<file path="src/rtl/irrigation_display_scan.sv">
// Seven-segment scan driver: double-buffered codes, frame-synchronous
// commit, optional per-digit blink (IRRIG_DISPLAY_BLINK_EN).
//
// Ports:
//   clk, reset     : clock, synchronous active-high reset
//   load           : strobe, captures codes_in/blink_in into pending buffer
//   codes_in       : 3-bit symbol per digit, digit k at [3k+2:3k]
//   blink_in       : per-digit blink mask (used only with the macro)
//   pending        : captured data waiting for the next frame boundary
//   frame_start    : high in the cycle the scan wraps back to digit 0
//   seg, an        : registered active-low segments / one-hot digit enable
module irrigation_display_scan #(
  parameter int DIGITS       = 4,
  parameter int SCAN_DIV     = 50000,
  parameter int BLINK_FRAMES = 64
) (
  input  logic                  clk,
  input  logic                  reset,
  input  logic                  load,
  input  logic [3*DIGITS-1:0]   codes_in,
  input  logic [DIGITS-1:0]     blink_in,
  output logic                  pending,
  output logic                  frame_start,
  output logic [6:0]            seg,
  output logic [DIGITS-1:0]     an
);

  localparam int CW = $clog2(SCAN_DIV);
  localparam int IW = (DIGITS > 1) ? $clog2(DIGITS) : 1;

  function automatic logic [6:0] glyph(input logic [2:0] c);
    logic [6:0] g;
    unique case (c)
      3'b000:  g = 7'h7F;
      3'b001:  g = 7'h08;
      3'b010:  g = 7'h42;
      3'b011:  g = 7'h3F;
      3'b100:  g = 7'h06;
      3'b101:  g = 7'h47;
      3'b110:  g = 7'h09;
      default: g = 7'h41;
    endcase
    return g;
  endfunction

  logic [CW-1:0]            cnt_q, cnt_d;
  logic [IW-1:0]            idx_q, idx_d;
  logic [DIGITS-1:0][2:0]   pcode_q, pcode_d;
  logic [DIGITS-1:0][2:0]   acode_q, acode_d;
  logic                     pend_q, pend_d;
  logic [6:0]               seg_q, seg_d;
  logic [DIGITS-1:0]        an_q, an_d;
  logic                     wrap, last, bnd, blank;

  assign wrap = (cnt_q == CW'(SCAN_DIV - 1));
  assign last = (idx_q == IW'(DIGITS - 1));
  assign bnd  = wrap & last;

`ifdef IRRIG_DISPLAY_BLINK_EN
  localparam int FW = (BLINK_FRAMES > 1) ? $clog2(BLINK_FRAMES) : 1;

  logic [DIGITS-1:0] pblk_q, pblk_d;
  logic [DIGITS-1:0] ablk_q, ablk_d;
  logic [FW-1:0]     fcnt_q, fcnt_d;
  logic              phase_q, phase_d;

  always_comb begin
    pblk_d  = pblk_q;
    ablk_d  = ablk_q;
    fcnt_d  = fcnt_q;
    phase_d = phase_q;
    if (load) pblk_d = blink_in;
    if (bnd) begin
      if (load)        ablk_d = blink_in;
      else if (pend_q) ablk_d = pblk_q;
      if (fcnt_q == FW'(BLINK_FRAMES - 1)) begin
        fcnt_d  = '0;
        phase_d = ~phase_q;
      end else begin
        fcnt_d = fcnt_q + FW'(1);
      end
    end
  end

  // Blink uses the active mask, so it also waits for the frame commit.
  assign blank = phase_q & ablk_q[idx_q];

  always_ff @(posedge clk) begin
    if (reset) begin
      pblk_q  <= '0;
      ablk_q  <= '0;
      fcnt_q  <= '0;
      phase_q <= 1'b0;
    end else begin
      pblk_q  <= pblk_d;
      ablk_q  <= ablk_d;
      fcnt_q  <= fcnt_d;
      phase_q <= phase_d;
    end
  end
`else
  logic unused_blink;
  assign unused_blink = ^blink_in;
  assign blank        = 1'b0;
`endif

  always_comb begin
    cnt_d   = wrap ? '0 : cnt_q + CW'(1);
    idx_d   = idx_q;
    if (wrap) idx_d = last ? '0 : idx_q + IW'(1);
    pcode_d = pcode_q;
    acode_d = acode_q;
    pend_d  = pend_q;
    if (load) begin
      pcode_d = codes_in;
      pend_d  = 1'b1;
    end
    // A load on the boundary bypasses the pending stage entirely.
    if (bnd) begin
      pend_d = 1'b0;
      if (load)        acode_d = codes_in;
      else if (pend_q) acode_d = pcode_q;
    end
    seg_d = blank ? 7'h7F : glyph(acode_q[idx_q]);
    an_d  = ~(DIGITS'(1) << idx_q);
  end

  always_ff @(posedge clk) begin
    if (reset) begin
      cnt_q   <= '0;
      idx_q   <= '0;
      pcode_q <= '0;
      acode_q <= '0;
      pend_q  <= 1'b0;
      seg_q   <= 7'h7F;
      an_q    <= '1;
    end else begin
      cnt_q   <= cnt_d;
      idx_q   <= idx_d;
      pcode_q <= pcode_d;
      acode_q <= acode_d;
      pend_q  <= pend_d;
      seg_q   <= seg_d;
      an_q    <= an_d;
    end
  end

  assign pending     = pend_q;
  assign frame_start = bnd & ~reset;
  assign seg         = seg_q;
  assign an          = an_q;

endmodule

</file>
<file path="config.mk">
export PLATFORM = asap7
export DESIGN_NAME = irrigation_display_scan
export DESIGN_NICKNAME = d
export VERILOG_FILES = /design/src/rtl/irrigation_display_scan.sv
export SDC_FILE = /design/constraint.sdc
export NUM_CORES = 1
export LEC_CHECK = 0
export BUFFER_PORTS_ARGS = -buffer_cell BUFx4_ASAP7_75t_R
export CORE_AREA = 2 2 11.3 11.5
export CORNER = WC
export DETAILED_ROUTE_END_ITERATION = 6
export DIE_AREA = 0 0 13.3 13.5
export PLACE_DENSITY_LB_ADDON = 0.2
export SLEW_MARGIN = 10
export SYNTH_ARGS = -nofsm -noshare
export SYNTH_HDL_FRONTEND = slang
export SYNTH_SLANG_ARGS = --single-unit
</file>
<file path="constraint.sdc">
# times in ps, capacitances in fF
create_clock -name clk -period 523 [get_ports clk]
set_input_delay 52.3 -clock clk [delete_from_list [all_inputs] [get_ports clk]]
set_output_delay 52.3 -clock clk [all_outputs]
set_load 0.5 [all_outputs]
</file>
# Word-level counts from Yosys, hierarchy flattened
# Cells that the tools add are included.
[totals] reg_bits=54 input_bits=19 elab_cells=40 output_inout_bits=13
[classes] n_shift=1 magnitude_cmp=1 n_mux=6 n_addsub=2 n_reduce_logical=5 bitwise_logic=4 n_eq_ne=8
[ops] op="7-bit one-hot mux with 7 select lines" n=1
[ops] op="12-bit two-way mux" n=2
[ops] op="16-bit by 1-bit adder with 16-bit output (second input constant)" n=1
[ops] op="16-bit == test (second input constant)" n=1
[ops] op="3-bit == test (second input constant)" n=3
[ops] op="3-bit binary-select mux with 2-bit select" n=1
[ops] op="3-bit by 2-bit == test with 1-bit output (second input constant)" n=2
[ops] op="4-bit inverter" n=1
[ops] op="2-bit OR reduction" n=2
[ops] op="1-bit by 2-bit << shifter with 4-bit output (first input constant)" n=1
[ops] op="3-bit by 1-bit == test with 1-bit output (second input constant)" n=1
[ops] op="3-bit logical NOT" n=1
[ops] op="2-bit by 3-bit less-than comparator with 1-bit output (second input constant)" n=1
[ops] op="3-bit two-way mux" n=1
[ops] op="2-bit by 1-bit adder with 2-bit output (second input constant)" n=1
[ops] op="1-bit AND" n=2
[ops] op="2-bit == test (second input constant)" n=1
[ops] op="2-bit two-way mux" n=1
[ops] op="2-bit AND reduction" n=1
[ops] op="2-bit nonzero test" n=1
[ops] op="1-bit inverter" n=1

# Depth between registers and ports, before layout
# Gate-level depths: netlist of run 1.
[logic_depth] depth_word=4 mapped_depth=8 depth_no_buf=5

# Least setup slack after synthesis of run 1
# No wires, ideal clock.
[synth_path] path_type="reg-to-reg" startpoint="register cnt_q[0]" endpoint="register acode_q[2] (netlist bit)" setup_ps=28.2 arrival_time_ps=459.5 path_stages_with_launch=9 path_slack_ps=35.3 period_less_slack_ps=487.7 n_path_buf=3 t_required_ps=494.8 cell_sequence="DFFHQNx1 > OR4x1 > BUFx3 > OR4x1 > OR5x1 > BUFx3 > BUFx6f > OAI21x1 > OA21x2"
[synth_via] elab_chain_cells=3
[synth_rtl] item="start: declaration" line="46" source="logic [CW-1:0] cnt_q, cnt_d;"
[synth_rtl] item="start signal: assignment" line="138" source="cnt_q <= cnt_d;"
[synth_rtl] item="16-bit == test" line="55" source="assign wrap = (cnt_q == CW'(SCAN_DIV - 1));"
[synth_rtl] item="1-bit AND" line="57" source="assign bnd = wrap & last;"
[synth_rtl] item="2-bit AND reduction (no source line)"
[synth_rtl] item="end signal: assignment" line="141" source="acode_q <= acode_d;"
[synth_rtl] item="end: declaration" line="49" source="logic [DIGITS-1:0][2:0] acode_q, acode_d;"
# No other way between the ends.
# A chain may end at the register's enable or synchronous reset.

# Worst setup path in the final report of run 1
[layout_path] startpoint="register cnt_q[1]" endpoint="output frame_start"
[layout_via] elab_chain_cells=3
[layout_rtl] item="16-bit == test" line="55"
[layout_rtl] item="1-bit AND" line="57"
[layout_rtl] item="1-bit AND" line="149" source="assign frame_start = bnd & ~reset;"
[layout_rtl] item="end: declaration" line="23" source="output logic frame_start,"
# No other way between the ends.

==> flow_metrics.env, run 1 <==
export IMPL_status="completed"
export IMPL_yosysSeqAreaShare=0.466
export IMPL_first_iter_violations=31
export IMPL_dp_hpwl_um=353
export IMPL_synthArstFlopShare=0
export IMPL_cts_hold_buffers=0
export IMPL_holdCritPathClass="in2reg"
export IMPL_clk_pin_slew_ps=71
export IMPL_synth_common_cells="53 x DFFHQNx1, 30 x NAND2x1, 23 x BUFx2"
export IMPL_path_class="reg2out"
export IMPL_portBuffers=27
export IMPL_yosysMostFrequentCell="DFFHQNx1"
export IMPL_syn_avg_cell_area_um2=0.134
export IMPL_clk_latency_ps=86
export IMPL_setup_ws_ps=22.4
export IMPL_drv_slew=0
export IMPL_place_ws_ps=56.4
export IMPL_areaGrowthSynthToFinish_pct=11.7
export IMPL_hold_viol=0
export IMPL_dieHeight_um=13.5
export IMPL_worstPathCellList="OR4x1, OR4x1, NOR2x1, AND4x1, BUFx4"
export IMPL_crit_fanout=4
export IMPL_finalSetupViolations=0
export IMPL_yosysTopAreaCell="DFFHQNx1"
export IMPL_period_minus_slack_ps=501
export IMPL_crit_family="simple AND/OR/NAND/NOR gates"
export IMPL_drive_above_1_share=0.363
export IMPL_avgRoutedWirePerCell_um=1.43
export IMPL_grt_first_pass_wirelength_um=781
export IMPL_synth_top_area_share=0.466
export IMPL_setup_tns_ps=0
export IMPL_grt_overflow_total=0
export IMPL_ant_nets=0
export IMPL_fmax_mhz=2000
export IMPL_worstMarginPinSlew_ps=172
export IMPL_utilization=0.437
export IMPL_die_area_um2=180
export IMPL_via_per_inst=5.84
export IMPL_max_slew_margin=0.461
export IMPL_drv_cap=0
export IMPL_numCtsBuffers=5
export IMPL_synth_cells=247
export IMPL_p_total_mw=0.151
export IMPL_ys_warn_count=1
export IMPL_grt_pass1_vias=1708
export IMPL_crit_path_start_kind="flip-flop"
export IMPL_endpoint_kind="primary output"
export IMPL_initial_core_util=0.391
export IMPL_crit_arrival_ps=448
export IMPL_p_leak_nw=487
export IMPL_rsz0062_at_grt="no"
export IMPL_path_buf_inv=1
export IMPL_ys_seq_elements=53
export IMPL_grt_max_degree=26
export IMPL_cpPeakStageDelay_ps=110
export IMPL_die_w_um=13.3
export IMPL_boundaryPins=32
export IMPL_critPathMostFrequentCell="OR4x1"
export IMPL_power_density_nw_per_um2=4070
export IMPL_core_area_um2=84.8
export IMPL_routed_via_count=1927
export IMPL_num_antenna_cells=0
export IMPL_final_area_um2=37.0
export IMPL_worst_ep_required_time_ps=471
export IMPL_place_area_um2=36.2
export IMPL_final_nets=281
export IMPL_grt_usage=0.0327
export IMPL_cp_slowest_cell="DFFHQNx1"
export IMPL_finalClockSkew_ps=9.96
export IMPL_ir_worst_vdd_mv=1.21
export IMPL_fin_crit_sh=0.957
export IMPL_synthTopCellsByArea="DFFHQNx1 47%, NAND2x1 7.9%, OA211x2 6.0%"
export IMPL_cts_tree="done"
export IMPL_clockRootBuffer="BUFx2"
export IMPL_clock_sinks=53
export IMPL_dr_pass1_iters=2
export IMPL_synth_cell_area_um2=33.1
export IMPL_synth_main_ff_cell="DFFHQNx1"
export IMPL_row_count=34
export IMPL_htreeDepth=2
export IMPL_wl_um=471
export IMPL_cts_path_max_buffers=2
export IMPL_routabilityCongestion=0.521
export IMPL_synth_cell_types=22
export IMPL_synth_nets=266
export IMPL_drc_errors=0
[placed cells by master, fill, tap and decap left out, types with 6 or more instances in the layout]
cell type / Yosys / final
DFFHQNx1: 53 / 53
NAND2x1: 30 / 30
BUFx4: 0 / 27
INVx1: 22 / 22
OA211x2: 17 / 17
OAI21x1: 16 / 16
OR3x1: 14 / 14
AND3x1: 13 / 13
OA21x2: 13 / 13
BUFx2: 23 / 12
OR2x2: 7 / 7
AND2x2: 7 / 7
OR4x1: 6 / 6
[final cells by class]
type,count,area [um^2]
repair buffers,35,3.35
flip-flops and latches,53,15.5
inverters,22,0.962
fillers,451,47.7
multi-input cells,145,14.6
clock buffers,6,0.569
well taps,68,1.98
clock inverters,1,0.0729
[sequential cells by signal, indices dropped and copies added (netlist names)]
| signal | flops |
|---|---|
| pcode_q | 12 |
| idx_q | 2 |
| acode_q | 12 |
| cnt_q | 16 |
| seg | 6 |
| pending | 1 |
| an | 4 |
[path summary, 6_finish.rpt]
path / to / start / slack [ps] / cells after the start
max: frame_start / cnt_q[1] / 22 / 5
min: pcode_q[3] / codes_in[3] / 17 / 2
max reg2reg: acode_q[3] / cnt_q[1] / 51 / 6
min reg2reg: cnt_q[3] / cnt_q[3] / 97 / 2
[logic make-up (layout without fill, tap and decap cells)]
family | count (synthesis) | count (layout) | share of synthesized area
simple gates | 84 | 84 | 0.226
flops | 53 | 53 | 0.466
buf+inv | 49 | 64 | 0.0919
xor+xnor | 8 | 8 | 0.0387
compound gates | 53 | 53 | 0.177
[power by group]
group | leakage, nW | internal (mW) | switching, mW
Clock | 10.0 | 0.0147 | 0.0279
Combinational | 330 | 0.00587 | 0.00458
Sequential | 146 | 0.0959 | 0.00108
Total | 487 | 0.117 | 0.0336
[metal layers]
metal | GRT usage | routed length (um) | up-vias | share of wire
M1 | - | - | 835 | -
M3 | 0.0555 | 195 | 55 | 0.41
M5 | 0.0134 | 18 | 0 | 0.038
M7 | 0 | 0 | - | 0
M6 | 0 | 0 | 0 | 0
M4 | 0.0203 | 37 | 20 | 0.079
M2 | 0.0725 | 220 | 1017 | 0.47
[per-stage QoR]
step                      hold WS [ps]  cells
after floorplan                   94.6    247
after global placement            97.1    320
after detailed placement          98.4    320
after CTS                         13.4    327
after global routing              5.33    330
final                             16.7    330
[worst register-to-register path, delay by kind of cell (launching register included)]
kind / cells / stage delay [ps]
buf+inv: 1 / 67
flops: 1 / 110
compound gates: 2 / 65
simple gates: 3 / 213
[repair_timing]
action / CTS / global route
setup buffers: 0 / 3
gates resized for setup: 0 / 0
endpoints found under the setup margin: 0 / 1
Note: power is estimated with default switching activity, not from simulation.
==> inputs of run 2 (changes only) <==
--- a/config.mk
+++ b/config.mk
@@ -5,11 +5,12 @@
 export SDC_FILE = /design/constraint.sdc
 export NUM_CORES = 1
 export LEC_CHECK = 0
+export ABC_AREA = 1
 export BUFFER_PORTS_ARGS = -buffer_cell BUFx4_ASAP7_75t_R
-export CORE_AREA = 2 2 11.3 11.5
+export CORE_AREA = 2 2 12.2 12.4
 export CORNER = WC
 export DETAILED_ROUTE_END_ITERATION = 6
-export DIE_AREA = 0 0 13.3 13.5
+export DIE_AREA = 0 0 14.2 14.4
 export PLACE_DENSITY_LB_ADDON = 0.2
 export SLEW_MARGIN = 10
 export SYNTH_ARGS = -nofsm -noshare
==> flow_metrics.env, run 2 <==
export IMPL_use_m4=0.0186
export IMPL_crit_path_start_kind="flip-flop"
export IMPL_p_comb_frac=0.088
export IMPL_p_leak_nw=537
export IMPL_die_w_um=14.2
export IMPL_synth_main_ff_cell="DFFHQNx1"
export IMPL_m3_usage=0.0622
export IMPL_htreeDepth=2
export IMPL_rsz0062_at_grt="no"
export IMPL_path_class="reg2out"
export IMPL_synth_cell_area_um2=40.4
export IMPL_yosysMostFrequentCell="DFFHQNx1"
export IMPL_finalSetupViolations=0
export IMPL_grt_busiest_layer="M2"
export IMPL_setup_tns_ps=0
export IMPL_ant_nets=0
export IMPL_max_slew_margin=0.314
export IMPL_crit_fanout=5
export IMPL_synth_top_area_share=0.382
export IMPL_boundaryPins=32
export IMPL_ys_warn_count=1
export IMPL_dr_pass1_iters=2
export IMPL_avgRoutedWirePerCell_um=1.44
export IMPL_final_common_cell="DFFHQNx1"
export IMPL_cts_setup_buffers=0
export IMPL_gr_usage_m2=0.0931
export IMPL_first_iter_violations=45
export IMPL_seq_area_um2=15.5
export IMPL_row_count=37
export IMPL_dp_hpwl_um=449
export IMPL_holdCritPathClass="in2reg"
export IMPL_top_regs="cnt_q x16, acode_q x12, pcode_q x12"
export IMPL_r2r_cells=8
export IMPL_power_switching_mw=0.0387
export IMPL_synth_common_cells="53 x DFFHQNx1, 48 x INVx1, 29 x NOR2x1"
export IMPL_clock_sinks=53
export IMPL_areaGrowthSynthToFinish_pct=11.8
export IMPL_ys_seq_elements=53
export IMPL_final_area_um2=45.2
export IMPL_dieHeight_um=14.4
export IMPL_grt_first_pass_wirelength_um=1010
export IMPL_wl_um=588
export IMPL_via_per_inst=5.49
export IMPL_cts_resized=0
export IMPL_grt_usage=0.0372
export IMPL_status="completed"
export IMPL_worst_ep_required_time_ps=471
export IMPL_whs_endpoint="pcode_q[10]"
export IMPL_drv_slew=0
export IMPL_drv_cap=0
export IMPL_synthTopCellsByArea="DFFHQNx1 38%, NAND3x1 7.5%, NOR2x1 6.3%"
export IMPL_clockRootBuffer="BUFx2"
export IMPL_m3WireLength_um=250
export IMPL_grt_overflow_total=0
export IMPL_drive_above_1_share=0.269
export IMPL_hold_viol=0
export IMPL_place_ws_ps=111
export IMPL_drc_errors=0
export IMPL_largest_reg_flops=16
export IMPL_yosysTopAreaCell="DFFHQNx1"
export IMPL_crit_arrival_ps=427
export IMPL_holdWs_ps=26.9
export IMPL_min_from="codes_in[10]"
export IMPL_num_antenna_cells=0
export IMPL_utilization=0.448
export IMPL_wl_m2_um=280
export IMPL_wl_m4_um=46
export IMPL_syn_avg_cell_area_um2=0.131
export IMPL_intPower_mw=0.120
export IMPL_final_cell_mix="53 x DFFHQNx1, 48 x INVx1, 29 x NOR2x1, 27 x BUFx4, 25 x NAND2x1"
export IMPL_initial_core_util=0.401
export IMPL_power_density_nw_per_um2=3520
export IMPL_p_clk_frac=0.303
export IMPL_ir_worst_vdd_mv=1.22
export IMPL_seqPwrFrac=0.609
export IMPL_synthArstFlopShare=0
export IMPL_die_area_um2=204
export IMPL_period_minus_slack_ps=479
export IMPL_place_area_um2=44.3
export IMPL_portBuffers=27
export IMPL_core_area_um2=101
export IMPL_cts_tree="done"
export IMPL_r2r_end="cnt_q[10]"
export IMPL_r2r_start="cnt_q[0]"
export IMPL_fin_crit_sh=0.916
export IMPL_endpoint_kind="primary output"
export IMPL_clk_pin_slew_ps=77
export IMPL_whs_path_depth=3
export IMPL_fmax_mhz=2090
export IMPL_worstMarginPinSlew_ps=220
export IMPL_setup_ws_ps=43.9
export IMPL_routed_via_count=2241
export IMPL_num_fill_cells=522
export IMPL_synth_cells=308
export IMPL_synth_nets=327
export IMPL_grt_max_degree=26
export IMPL_yosysSeqAreaShare=0.382
export IMPL_numCtsBuffers=5
export IMPL_finalClockSkew_ps=11.0
export IMPL_final_nets=352
export IMPL_grt_pass1_vias=2134
export IMPL_regMostFlops="cnt_q"
export IMPL_clk_latency_ps=89
export IMPL_routabilityCongestion=0.525
export IMPL_reg2reg_setup_slack_ps=100
export IMPL_synth_cell_types=29
export IMPL_multi_input_area_um2=21.4
export IMPL_cts_path_max_buffers=2
export IMPL_switching_share=0.244
-- run 2: cell types whose count changed after synthesis, sizes merged, moves of 8 or more --
| cell | change |
|---|---|
| AND2 | +13 |
| OA211 | -17 |
| NOR2 | +29 |
| AO21 | +10 |
| INV | +30 |
| OA21 | -8 |
| NAND3 | +20 |
| BUF | -14 |
| AOI21 | +18 |
-- run 2: routing by layer --
metal,share of wire,vias up
M1,-,1010
M2,0.48,1156
M3,0.43,63
M4,0.078,12
M5,0.019,0
M6,0,0
M7,0,-
-- run 2: worst max-delay path by stage --
stage                         from           to  slack (ps)
final                     cnt_q[0]  frame_start          44
after detailed placement  idx_q[1]       seg[0]         111
after floorplan           cnt_q[0]    cnt_q[15]         141
after global placement    idx_q[1]       seg[0]         112
after CTS                 cnt_q[0]  frame_start          35
after global routing      cnt_q[0]  frame_start          17
-- run 2: cell type report --
cell class,count,share of cell area
clock inverters,1,0.00226
multi-input cells,190,0.474
flip-flops and latches,53,0.342
clock buffers,7,0.0152
repair buffers,31,0.0674
well taps,74,0.0477
inverters,52,0.0519
-- run 2: worst max-delay path, cell delays in order (launching register included) --
cell and delay, ps:
DFFHQNx1 116, NOR2x2 32, AND2x4 39, NAND2x2 18, NOR2x2 38, AND4x1 55, BUFx4 37
-- run 2: power groups by stage --
| stage | clock network (mW) | logic, mW | registers (mW) |
|---|---|---|---|
| after floorplan | 0 | 0.0116 | 0.101 |
| after global placement | 0 | 0.0140 | 0.101 |
| after detailed placement | 0 | 0.0141 | 0.101 |
| after CTS | 0.0503 | 0.0142 | 0.0968 |
| after global routing | 0.0533 | 0.0148 | 0.0970 |
| final | 0.0481 | 0.0140 | 0.0968 |
-- run 2: per-stage QoR --
stage,cells,total power [mW]
finish,408,0.159
global route,408,0.165
CTS,408,0.161
detailed placement,399,0.115
global placement,399,0.115
floorplan,308,0.112
-- run 2: kinds of logic (layout without fill, tap and decap cells) --
group,Yosys count,in the layout,share of synthesized area
buffers and inverters,65,91,0.0887
AOI/OAI and AO/OA,56,56,0.150
xor gates and xnor gates,4,4,0.0159
and+or+nand+nor,130,130,0.363
DFF,53,53,0.382
-- run 2: what timing repair did --
action	in CTS	in global routing
hold endpoints to repair	9	0
endpoints found under the setup margin	0	0
hold buffers	1	0
==> inputs of run 3 (changes only) <==
--- a/config.mk
+++ b/config.mk
@@ -7,10 +7,10 @@
 export LEC_CHECK = 0
 export ABC_AREA = 1
 export BUFFER_PORTS_ARGS = -buffer_cell BUFx4_ASAP7_75t_R
-export CORE_AREA = 2 2 12.2 12.4
+export CORE_AREA = 2 2 11.6 11.8
 export CORNER = WC
 export DETAILED_ROUTE_END_ITERATION = 6
-export DIE_AREA = 0 0 14.2 14.4
+export DIE_AREA = 0 0 13.6 13.8
 export PLACE_DENSITY_LB_ADDON = 0.2
 export SLEW_MARGIN = 10
 export SYNTH_ARGS = -nofsm -noshare
==> flow_metrics.env, run 3 (synthesis gave the netlist of run 2 again) <==
export IMPL_status="completed"
export IMPL_power_density_nw_per_um2=3360
export IMPL_die_area_um2=188
export IMPL_dp_hpwl_um=446
export IMPL_dieHeight_um=13.8
export IMPL_num_fill_cells=477
export IMPL_crit_end="frame_start"
export IMPL_first_iter_violations=41
export IMPL_cp_depth=6
export IMPL_r2r_cells=8
export IMPL_drv_cap=0
export IMPL_final_nets=351
export IMPL_drc_errors=0
export IMPL_finalSetupViolations=0
export IMPL_reg2reg_setup_slack_ps=103
export IMPL_crit_path_start_kind="flip-flop"
export IMPL_dr_pass1_iters=3
export IMPL_wl_m2_um=278
export IMPL_cts_resized=0
export IMPL_grt_first_pass_wirelength_um=980
export IMPL_r2r_end="seg[0]"
export IMPL_path_buf_inv=1
export IMPL_rsz0062_at_grt="no"
export IMPL_finalClockSkew_ps=9.67
export IMPL_regMostFlops="cnt_q"
export IMPL_drv_slew=0
export IMPL_place_ws_ps=114
export IMPL_num_antenna_cells=0
export IMPL_worstPathCellList="NOR2x2, AND2x4, NAND2x2, NOR2x2, AND4x1, BUFx4"
export IMPL_final_common_cell="DFFHQNx1"
export IMPL_final_cell_mix="53 x DFFHQNx1, 48 x INVx1, 29 x NOR2x1, 27 x BUFx4, 25 x NAND2x1"
export IMPL_holdCritPathClass="in2reg"
export IMPL_max_slew_margin=0.314
export IMPL_boundaryPins=32
export IMPL_core_area_um2=89.8
export IMPL_period_minus_slack_ps=474
export IMPL_portBuffers=27
export IMPL_cp_slowest_cell="DFFHQNx1"
export IMPL_drive_above_1_share=0.265
export IMPL_areaGrowthSynthToFinish_pct=10.7
export IMPL_worst_ep_required_time_ps=471
export IMPL_dp_cells=395
export IMPL_avgRoutedWirePerCell_um=1.42
export IMPL_crit_family="simple AND/OR/NAND/NOR gates"
export IMPL_setup_ws_ps=48.9
export IMPL_clockRootBuffer="BUFx2"
export IMPL_ant_nets=0
export IMPL_top_regs="cnt_q x16, acode_q x12, pcode_q x12"
export IMPL_via_per_inst=5.57
export IMPL_crit_arrival_ps=422
export IMPL_final_cell_count_no_fill=402
export IMPL_cp_startpoint="cnt_q[0]"
export IMPL_fmax_mhz=2110
export IMPL_cts_hold_buffers=0
export IMPL_endpoint_kind="primary output"
export IMPL_worstMarginPinSlew_ps=220
export IMPL_m3WireLength_um=238
export IMPL_cts_tree="done"
export IMPL_crit_fanout=5
export IMPL_clk_pin_slew_ps=69
export IMPL_grt_max_degree=26
export IMPL_fin_crit_sh=0.906
export IMPL_hold_viol=0
export IMPL_initial_core_util=0.450
export IMPL_grt_usage=0.0390
export IMPL_utilization=0.499
export IMPL_ir_worst_vdd_mv=1.03
export IMPL_p_leak_nw=531
export IMPL_die_w_um=13.6
export IMPL_grt_pass1_vias=2223
export IMPL_clk_latency_ps=87
export IMPL_largest_reg_flops=16
export IMPL_wl_um=572
export IMPL_row_count=35
export IMPL_htreeDepth=2
export IMPL_clock_sinks=53
export IMPL_critPathMostFrequentCell="NOR2x2"
export IMPL_numCtsBuffers=5
export IMPL_holdWs_ps=7.34
export IMPL_r2r_start="idx_q[1]"
export IMPL_wl_m4_um=44
export IMPL_routed_via_count=2239
export IMPL_routabilityCongestion=0.515
export IMPL_grt_overflow_total=0
export IMPL_setup_tns_ps=0
export IMPL_cts_path_max_buffers=2
export IMPL_path_class="reg2out"
export IMPL_cts_setup_buffers=0
export IMPL_cpPeakStageDelay_ps=113
run 3: cell count changes in the layout (fill, tap and decap cells not counted), sizes merged:
cell	previous run	this run
BUF	38	37
INV	53	52
run 3: where the power goes:
part	leakage, nW	switching, mW	total, mW	internal, mW
Combinational	379	0.00756	0.0139	0.00600
Clock	7.54	0.0277	0.0396	0.0119
Sequential	145	0.000960	0.0967	0.0956
Total	531	0.0363	0.150	0.113
run 3: how the worst min path moves through the flow:
stage | start | endpoint | slack [ps] | cells after the start
4_1_cts | reset | acode_q[6] | 5 | 2
3_5_place_dp | cnt_q[14] | cnt_q[14] | 89 | 1
6_report | reset | acode_q[9] | 7 | 2
5_1_grt | reset | acode_q[6] | 3 | 2
2_1_floorplan | cnt_q[14] | cnt_q[14] | 84 | 1
3_3_place_gp | cnt_q[14] | cnt_q[14] | 87 | 1
run 3: layout make-up:
type / instances / area (um^2) / share of cell area
Timing Repair Buffer: 30 / 2.97 / 0.0664
Inverter: 52 / 2.35 / 0.0524
Sequential cell: 53 / 15.5 / 0.345
Clock buffer: 7 / 0.554 / 0.0124
Multi-Input combinational cell: 190 / 21.4 / 0.478
Tap cell: 70 / 2.04 / 0.0456
run 3: routing by layer:
layer,vias up,global-route usage,part of all wire
M1,1007,-,-
M5,0,0.0115,0.021
M4,15,0.0207,0.077
M3,47,0.0659,0.42
M2,1170,0.0951,0.49
M6,0,0,0
M7,-,0,0
run 3: metrics by stage:
stage | total power, mW | cell area [um^2]
floorplan | 0.112 | 40.4
global placement | 0.115 | 44.2
detailed placement | 0.115 | 44.2
CTS | 0.152 | 44.8
global route | 0.155 | 44.8
finish | 0.150 | 44.8
